## src/rtl/song_reader.sv

```systemverilog
// Song sequencer: walks a 32-entry song ROM, hands each note/duration pair to
// the note player with a one-cycle strobe, and waits for note_done before advancing.

module song_rom (
  input  logic        clk,
  input  logic [6:0]  addr,
  output logic [11:0] data
);
  // Contents are {note[5:0], duration[5:0]}; a zero duration marks end of song.
  function automatic logic [11:0] rom_word(input logic [1:0] s, input logic [4:0] i);
    logic [5:0] n;
    logic [5:0] d;
    n = '0;
    d = '0;
    case (s)
      2'd0: begin
        if (i == 5'd0) begin
          n = 6'd10;
          d = 6'd4;
        end else if (i == 5'd1) begin
          n = 6'd20;
          d = 6'd2;
        end else begin
          n = {1'b0, i} + 6'd30;
          d = 6'(i % 5'd3) + 6'd1;
        end
      end
      2'd1: begin
        if (i < 5'd3) begin
          n = {1'b0, i} + 6'd40;
          d = 6'd3;
        end
      end
      2'd2: begin
        n = (i[2:0] == 3'd4) ? 6'd0 : 6'd63 - {1'b0, i};
        d = {4'b0, i[1:0]} + 6'd1;
      end
      default: begin
        n = '0;
        d = '0;
      end
    endcase
    return {n, d};
  endfunction

  always_ff @(posedge clk) begin
    data <= rom_word(addr[6:5], addr[4:0]);
  end
endmodule

module song_reader #(
  parameter int SONG_LEN = 32
) (
  input  logic       clk,
  input  logic       reset,
  input  logic       play,
  input  logic [1:0] song,
  input  logic       note_done,
  output logic [5:0] note,
  output logic [5:0] duration,
  output logic       new_note,
  output logic       song_done,
  output logic [4:0] note_index
);
  localparam logic [2:0] S_IDLE      = 3'd0;
  localparam logic [2:0] S_FETCH     = 3'd1;
  localparam logic [2:0] S_WAIT_ROM  = 3'd2;
  localparam logic [2:0] S_LOAD      = 3'd3;
  localparam logic [2:0] S_WAIT_DONE = 3'd4;
  localparam logic [2:0] S_PAUSED    = 3'd5;
  localparam logic [2:0] S_DONE      = 3'd6;

  localparam logic [4:0] LAST_INDEX = 5'(SONG_LEN - 1);

  logic [2:0]  state;
  logic [2:0]  state_nxt;
  logic [1:0]  song_q;
  logic [4:0]  index;
  logic [11:0] rom_data;
  logic        song_change;

  song_rom u_rom (
    .clk  (clk),
    .addr ({song_q, index}),
    .data (rom_data)
  );

  // A song switch only matters once a song has been latched and is still running.
  assign song_change = (song != song_q) && (state != S_IDLE) && (state != S_DONE);

  // Handshake to note_player: new_note is a one-cycle strobe with note/duration
  // valid in the same cycle; note_done is a one-cycle reply, only honoured in WAIT_DONE.
  assign new_note   = (state == S_LOAD);
  assign note_index = index;

  always_comb begin
    state_nxt = state;
    case (state)
      S_IDLE: begin
        if (play) state_nxt = S_FETCH;
      end
      S_FETCH: begin
        if (song_change)  state_nxt = S_IDLE;
        else if (!play)   state_nxt = S_PAUSED;
        else              state_nxt = S_WAIT_ROM;
      end
      S_WAIT_ROM: begin
        if (song_change)                state_nxt = S_IDLE;
        else if (!play)                 state_nxt = S_PAUSED;
        else if (rom_data[5:0] == 6'd0) state_nxt = S_DONE;
        else                            state_nxt = S_LOAD;
      end
      S_LOAD: begin
        if (song_change)  state_nxt = S_IDLE;
        else if (!play)   state_nxt = S_PAUSED;
        else              state_nxt = S_WAIT_DONE;
      end
      S_WAIT_DONE: begin
        if (song_change)  state_nxt = S_IDLE;
        else if (!play)   state_nxt = S_PAUSED;
        else if (note_done) begin
          state_nxt = (index == LAST_INDEX) ? S_DONE : S_FETCH;
        end
      end
      S_PAUSED: begin
        // Resume re-fetches the same note since the player cleared itself.
        if (song_change)  state_nxt = S_IDLE;
        else if (play)    state_nxt = S_FETCH;
      end
      S_DONE: begin
        if (!play || (song != song_q)) state_nxt = S_IDLE;
      end
      default: state_nxt = S_IDLE;
    endcase
  end

  always_ff @(posedge clk) begin
    if (reset) begin
      state     <= S_IDLE;
      song_q    <= 2'd0;
      index     <= 5'd0;
      note      <= 6'd0;
      duration  <= 6'd0;
      song_done <= 1'b0;
    end else begin
      state     <= state_nxt;
      song_done <= (state_nxt == S_DONE) && (state != S_DONE);

      if ((state == S_IDLE) && (state_nxt == S_FETCH)) begin
        song_q <= song;
      end

      if (song_change || (state_nxt == S_DONE)) begin
        index <= 5'd0;
      end else if ((state == S_WAIT_DONE) && (state_nxt == S_FETCH)) begin
        index <= index + 5'd1;
      end

      if ((state == S_WAIT_ROM) && (state_nxt == S_LOAD)) begin
        note     <= rom_data[11:6];
        duration <= rom_data[5:0];
      end
    end
  end
endmodule
```

## config.mk

```make
export PLATFORM = asap7
export DESIGN_NAME = song_reader
export DESIGN_NICKNAME = d
export VERILOG_FILES = /design/src/rtl/song_reader.sv
export SDC_FILE = /design/constraint.sdc
export NUM_CORES = 1
export LEC_CHECK = 0
export BUFFER_PORTS_ARGS = -buffer_cell BUFx2_ASAP7_75t_R
export CAP_MARGIN = 20
export CORE_MARGIN = 1
export CORE_UTILIZATION = 45
export CORNER = TC
export CTS_CLUSTER_DIAMETER = 25
export DETAILED_ROUTE_END_ITERATION = 12
export PLACE_DENSITY = 0.76
export SLEW_MARGIN = 10
export SYNTH_ARGS = -nofsm -noshare
export SYNTH_HDL_FRONTEND = slang
export SYNTH_SLANG_ARGS = --single-unit
```

## constraint.sdc

```tcl
# times in ps, capacitances in fF
create_clock -name clk -period 287 [get_ports clk]
set_clock_uncertainty 5 [all_clocks]
set_input_delay 86.1 -clock clk [delete_from_list [all_inputs] [get_ports clk]]
set_output_delay 86.1 -clock clk [all_outputs]
set_load 5 [all_outputs]
```

==> results of run 1 <==
-- stage by stage --
stage / setup slack [ps] / utilization (%) / area [um^2] / total power [mW] / hold WS, ps
floorplan: -4.81 / - / 29.1 / 0.265 / 51.6
global placement: -28.7 / 57.9 / 34.3 / 0.296 / 53.4
detailed placement: -32.8 / 57.9 / 34.3 / 0.297 / 54.2
CTS: -5.21 / 60.7 / 36.0 / 0.421 / 53.6
global route: -11.4 / 61.9 / 36.6 / 0.434 / 55.0
finish: -4.87 / 61.9 / 36.6 / 0.424 / 53.1
-- area by class of cell --
type	instances	area, um^2	area share (%)
Clock buffer	8	1.21	3.30
Sequential cell	29	8.46	23.1
Tie cell	3	0.131	0.358
Tap cell	56	1.63	4.46
Inverter	23	1.18	3.22
Timing Repair Buffer	63	6.02	16.4
Multi-Input combinational cell	151	18.0	49.1
-- kinds of logic (layout without fill, tap and decap cells) --
logic type / count (synthesis) / after routing / synth area share, %
XOR/XNOR: 5 / 5 / 2.87
other: 1 / 3 / 0.156
AND/OR/NAND/NOR: 94 / 94 / 32.5
buffers and inverters: 39 / 94 / 8.56
AO/OA/AOI/OAI: 52 / 52 / 25.7
flip-flops: 29 / 29 / 30.3
-- routing by layer --
metal	wire length [um]	GRT usage (%)
M2	232	16.6
M3	295	15.0
M4	52	2.36
M5	10	1.81
M6	0	0
M7	0	0
-- how the worst max path moves through the flow --
stage | slack, ps | from | endpoint | cells past startpoint
CTS | -5 | state[2]$_SDFF_PP0_ | new_note | 3
finish | -5 | state[2]$_SDFF_PP0_ | new_note | 3
floorplan | -5 | song[0] | note_index[1]$_SDFFE_PP0P_ | 7
global route | -11 | state[2]$_SDFF_PP0_ | new_note | 3
detailed placement | -33 | song[1] | duration[0]$_SDFFE_PP0P_ | 8
global placement | -29 | song[1] | duration[0]$_SDFFE_PP0P_ | 8
-- power by group through the flow --
stage               clock [mW]  sequential [mW]  combinational (mW)
floorplan                    0            0.154               0.110
CTS                      0.126            0.150               0.144
global route             0.129            0.152               0.153
finish                   0.125            0.151               0.147
global placement             0            0.156               0.140
detailed placement           0            0.156               0.141
-- state kept, by name (all words and copies together), names as in the netlist --
register,cells
u_rom.data,9
note,6
note_index,5
duration,3
state,3
song_q,2
song_done,1
-- repair_timing --
action,CTS,global route
setup endpoints to repair,9,16
pin swaps,0,4
setup buffers,4,1
gates resized for setup,9,16
-- cell usage in the layout, fill, tap and decap left out, drive strengths merged --
cell type / n
BUF: 71
DFFHQN: 29
AOI211: 6
OA21: 10
OA31: 1
AND5: 3
OA211: 6
AOI21: 3
AOI221: 4
OR5: 1
AND4: 11
TIELO: 3
AND3: 25
AO21: 8
INV: 23
NOR2: 6
NAND2: 11
AND2: 11
AO22: 2
AOI22: 2
OR3: 12
AO32: 1
OR2: 7
XNOR2: 1
AO31: 4
AO221: 4
OAI21: 1
NAND3: 3
NOR3: 2
XOR2: 4
OR4: 2
==> run metrics, run 1 <==
slowest stage delay, CP=74 ps; Final Hold Viols=0; YS warnings=1; Switching Fraction=30.5%; Routed Wire Length=590 um; crit path launch type=register; antenna viol nets, final=0; ys flop type=DFFHQNx1; crit-path max FO=5; CTS clk-pin slew, worst paths=30 ps; Post-synth top cells=DFFHQNx1 (29), AND3x1 (25), INVx1 (20); clock sinks=29; fmax=3.43 GHz; core area=59.2 um^2; post-synthesis sequential area ratio=30.3%; Port Buf Inserts=21; Synth Instances=220; n_diodes=0; WL/cell=1.77 um; post-route minimum period=292 ps; fraction of layout cells with a size suffix above 1=48.0%; cell internal pwr=0.294 mW; worst hold path depth=1; Via density=6.57; area grow syn2layout=31.1%; WS Path Type=register to output port; Post-CTS Hold Fix Bufs=0; number of global-route vias before repair=2017; Clock Latency Late Sink=51 ps; Die W=9.88 um; cell area after synthesis=28.0 um^2; RD Place Congestion=0.515; run status=complete, but fails checks; Num CTS Buffers=5; worst slew pin tran=58.0 ps; Slew Viols, Final=0; WHS Endpoint=note[0]$_SDFFE_PP0P_; maximum VDD drop=0.00390 V; top post-synthesis cells by area=DFFHQNx1 (30%), AND3x1 (7.8%), AND4x1 (4.0%); setup TNS=-6.72 ps; combinational power share=34.8%; reg2reg start=state[1]$_SDFF_PP0_; Fillers=313; Cell Rows=28; io pins=25; die height=9.88 um; Placed Cells=321; total die area=97.6 um^2; final cell count without fillers=333; DRT iter0 DRCs=35; hold crit path type=register to register; most common cell in the netlist=DFFHQNx1; Leak=38.8 nW; switching power=0.129 mW; Synth area leader=DFFHQNx1; worst reg2reg path depth=9; H-tree levels=2; FF+latch count, synth=29; Critical Path AT=201 ps; top-area cell type share of the netlist area=30.3%; TritonCTS clock tree=done; grt ovf=0; Setup WS post-layout=-4.87 ps; Finish-stage setup viols=2; Clk Tree Root Cell=BUFx2; largest net degree at the start of global routing=13; RSZ-0062 raised after global routing=yes; drt first pass iters=4; sequential share of power=35.7%; clock group share of total power=29.5%; CP max stage cell=DFFHQNx1; Critical R2R Capture=note_index[0]$_SDFFE_PP0P_; Crit path max-delay family=flip-flops; Post-Syn Area per Cell=0.127 um^2; Async SR Flop Fraction=0%; crit path cell chain=BUFx6f > AND3x1 > BUFx3; worst relative slew slack=81.9%; GRT Util Overall=7.42%; routed via count=2187; Pwr Density=11600 nW/um^2; R2R Setup Slk=-2 ps; failing checks=negative setup slack; Layout Nets=282; Max Cap Viol=0; Buf/Inv on CP=2; synth unique cells=38; HPWL after DPL=454 um; Worst Setup End Kind=output port; Final Cycle Share=102%; Starting Density=47.2%; first-pass GRT wire length=943 um; Data required, critical path=196 ps; Bufs on Longest Clock Path=2; hold_sp=note[0]$_SDFFE_PP0P_; DRC=0
(Power assumes the default switching activity.)
==> run 2: changes to the inputs <==
--- a/config.mk
+++ b/config.mk
@@ -8,11 +8,11 @@
 export BUFFER_PORTS_ARGS = -buffer_cell BUFx2_ASAP7_75t_R
 export CAP_MARGIN = 20
 export CORE_MARGIN = 1
-export CORE_UTILIZATION = 45
+export CORE_UTILIZATION = 42
 export CORNER = TC
 export CTS_CLUSTER_DIAMETER = 25
 export DETAILED_ROUTE_END_ITERATION = 12
-export PLACE_DENSITY = 0.76
+export PLACE_DENSITY = 0.73
 export SLEW_MARGIN = 10
 export SYNTH_ARGS = -nofsm -noshare
 export SYNTH_HDL_FRONTEND = slang
==> run metrics, run 2 (synthesized netlist as in run 1, its figures left out) <==
crit-path max FO=2 (was 5); post-route minimum period=294 ps (was 292 ps); Clock Latency Late Sink=52 ps (was 51 ps); Max Cap Viol=0 (unchanged); first-pass GRT wire length=947 um (was 943 um); CP max stage cell=DFFHQNx1 (unchanged); number of global-route vias before repair=2135 (was 2017); Crit path depth=4 (was 3); drt first pass iters=4 (unchanged); n_diodes=0 (unchanged); largest net degree at the start of global routing=13 (unchanged); Buf/Inv on CP=3 (was 2); commonest non-fill, non-tap cells in the layout=BUFx3 (36), DFFHQNx1 (29), AND3x1 (23) (was BUFx3 (33), DFFHQNx1 (29), AND3x1 (23)); Fillers=325 (was 313); HPWL after DPL=435 um (was 454 um); Cell Rows=29 (was 28); CTS clk-pin slew, worst paths=31 ps (was 30 ps); Critical Path AT=203 ps (was 201 ps); fmax=3.41 GHz (was 3.43 GHz); DRT iter0 DRCs=47 (was 35); H-tree levels=2 (unchanged); Most flops, register=u_rom.data (unchanged); clock sinks=29 (unchanged); Port Buf Inserts=21 (unchanged); switching power=0.129 mW (about the same); run status=complete, but fails checks (unchanged); crit path cell chain=INVx2 > BUFx6f > AND3x1 > BUFx3 (was BUFx6f > AND3x1 > BUFx3); setup TNS=-17.5 ps (was -6.72 ps); commonest non-fill, non-tap cell in the layout=BUFx3 (unchanged); slowest stage delay, CP=66 ps (was 74 ps); routed length on M2=221 um (was 232 um); die height=10.2 um (was 9.88 um); area grow syn2layout=31.8% (was 31.1%); fraction of layout cells with a size suffix above 1=47.3% (was 48.0%); Tot Pwr=0.421 mW (was 0.424 mW); worst hold slack=54.4 ps (was 53.1 ps); Clk Tree Root Cell=BUFx2 (unchanged); Data required, critical path=196 ps (about the same); total die area=103 um^2 (was 97.6 um^2); sequential share of power=35.6% (was 35.7%); DRC=0 (unchanged); clock group share of total power=29.7% (was 29.5%); io pins=25 (unchanged); area of the multi-input gates=18.1 um^2 (was 18.0 um^2); worst slew pin tran=60.3 ps (was 58.0 ps); routed via count=2234 (was 2187); Routed Wire Length=591 um (was 590 um); TritonCTS clock tree=done (unchanged); Reg area=8.46 um^2 (unchanged); worst reg2reg path depth=8 (was 9); Slew Viols, Final=0 (unchanged); Bufs on Longest Clock Path=2 (unchanged); reg2reg start=note_index[1]$_SDFFE_PP0P_ (was state[1]$_SDFF_PP0_); Pwr Density=11400 nW/um^2 (was 11600 nW/um^2); Final Hold Viols=0 (unchanged); Via density=6.59 (was 6.57); RD Place Congestion=0.531 (was 0.515); final core utilization=58.1% (was 61.9%); routed wl M4=73 um (was 52 um); Crit. Startpoint=state[1]$_SDFF_PP0_ (was state[2]$_SDFF_PP0_); Final Cycle Share=102% (about the same); hold crit path type=register to register (unchanged); Die W=10.2 um (was 9.88 um); max FFs per register=9 (unchanged); final instance area=36.8 um^2 (was 36.6 um^2); Setup WS post-layout=-6.67 ps (was -4.87 ps); WL/cell=1.74 um (was 1.77 um); cell internal pwr=0.292 mW (was 0.294 mW); Starting Density=44.1% (was 47.2%); DR WL M3=276 um (was 295 um); capture point of the critical path=new_note (unchanged); grt ovf=0 (unchanged); Switching Fraction=30.6% (was 30.5%); worst relative slew slack=81.1% (was 81.9%); GRT Util Overall=7.38% (was 7.42%); antenna viol nets, final=0 (unchanged); Crit path max-delay family=flip-flops (unchanged); Worst Setup End Kind=output port (unchanged); maximum VDD drop=0.00322 V (was 0.00390 V); R2R Setup Slk=-4 ps (was -2 ps); Placed Area=34.0 um^2 (was 34.3 um^2); Critical R2R Capture=note_index[0]$_SDFFE_PP0P_ (unchanged); Finish-stage setup viols=5 (was 2); core area=63.4 um^2 (was 59.2 um^2); Num CTS Buffers=5 (unchanged); crit path launch type=register (unchanged); failing checks=negative setup slack (unchanged); combinational power share=34.7% (was 34.8%); WS Path Type=register to output port (unchanged); RSZ-0062 raised after global routing=yes (unchanged); Layout Nets=286 (was 282); Leak=39.1 nW (was 38.8 nW)
-- run 2: how the worst min path moves through the flow --
stage | startpoint | end | slack, ps | cells after the start
after floorplan | duration[0]$_SDFFE_PP0P_ | duration[0]$_SDFFE_PP0P_ | 52 | 1
after global placement | duration[0]$_SDFFE_PP0P_ | duration[0]$_SDFFE_PP0P_ | 53 | 1
after detailed placement | duration[1]$_SDFFE_PP0P_ | duration[1]$_SDFFE_PP0P_ | 53 | 1
after CTS | duration[0]$_SDFFE_PP0P_ | duration[0]$_SDFFE_PP0P_ | 53 | 1
after global routing | reset | note[2]$_SDFFE_PP0P_ | 53 | 2
final | note[2]$_SDFFE_PP0P_ | note[2]$_SDFFE_PP0P_ | 54 | 1
-- run 2: area by class of cell --
type | count | area share, %
repair buffers | 65 | 16.6
tie cells | 3 | 0.356
well taps | 58 | 4.59
multi-input cells | 153 | 49.0
inverters | 23 | 3.17
clock buffers | 8 | 3.29
flip-flops and latches | 29 | 23.0
-- run 2: per-layer routing --
metal  global-route usage, %  part of all wire, %  up-vias
M1                         -                    -      912
M2                      16.4                   37     1168
M3                      14.1                   47      131
M4                      2.98                   12       23
M5                      2.48                  3.4        0
M6                         0                    0        0
M7                     0.174                    0        -
-- run 2: stage by stage --
step	cells	worst slack [ps]
global placement	320	-29.1
detailed placement	320	-33.6
floorplan	222	-4.81
global route	339	-14.0
finish	339	-6.67
CTS	339	-6.05
-- run 2: power by group through the flow --
stage	Clock (mW)	Sequential, mW	Combinational (mW)
after detailed placement	0	0.155	0.132
after global routing	0.130	0.150	0.151
final	0.125	0.150	0.146
after global placement	0	0.155	0.132
after floorplan	0	0.154	0.110
after CTS	0.126	0.150	0.144
-- run 2: repair_timing --
item | 4_1_cts | 5_1_grt
pin swaps | 7 | 8
cloned | 2 | 0
gates resized for setup | 12 | 6
endpoints found under the setup margin | 12 | 19
hold buffers | 0 | 0
setup buffers | 9 | 1
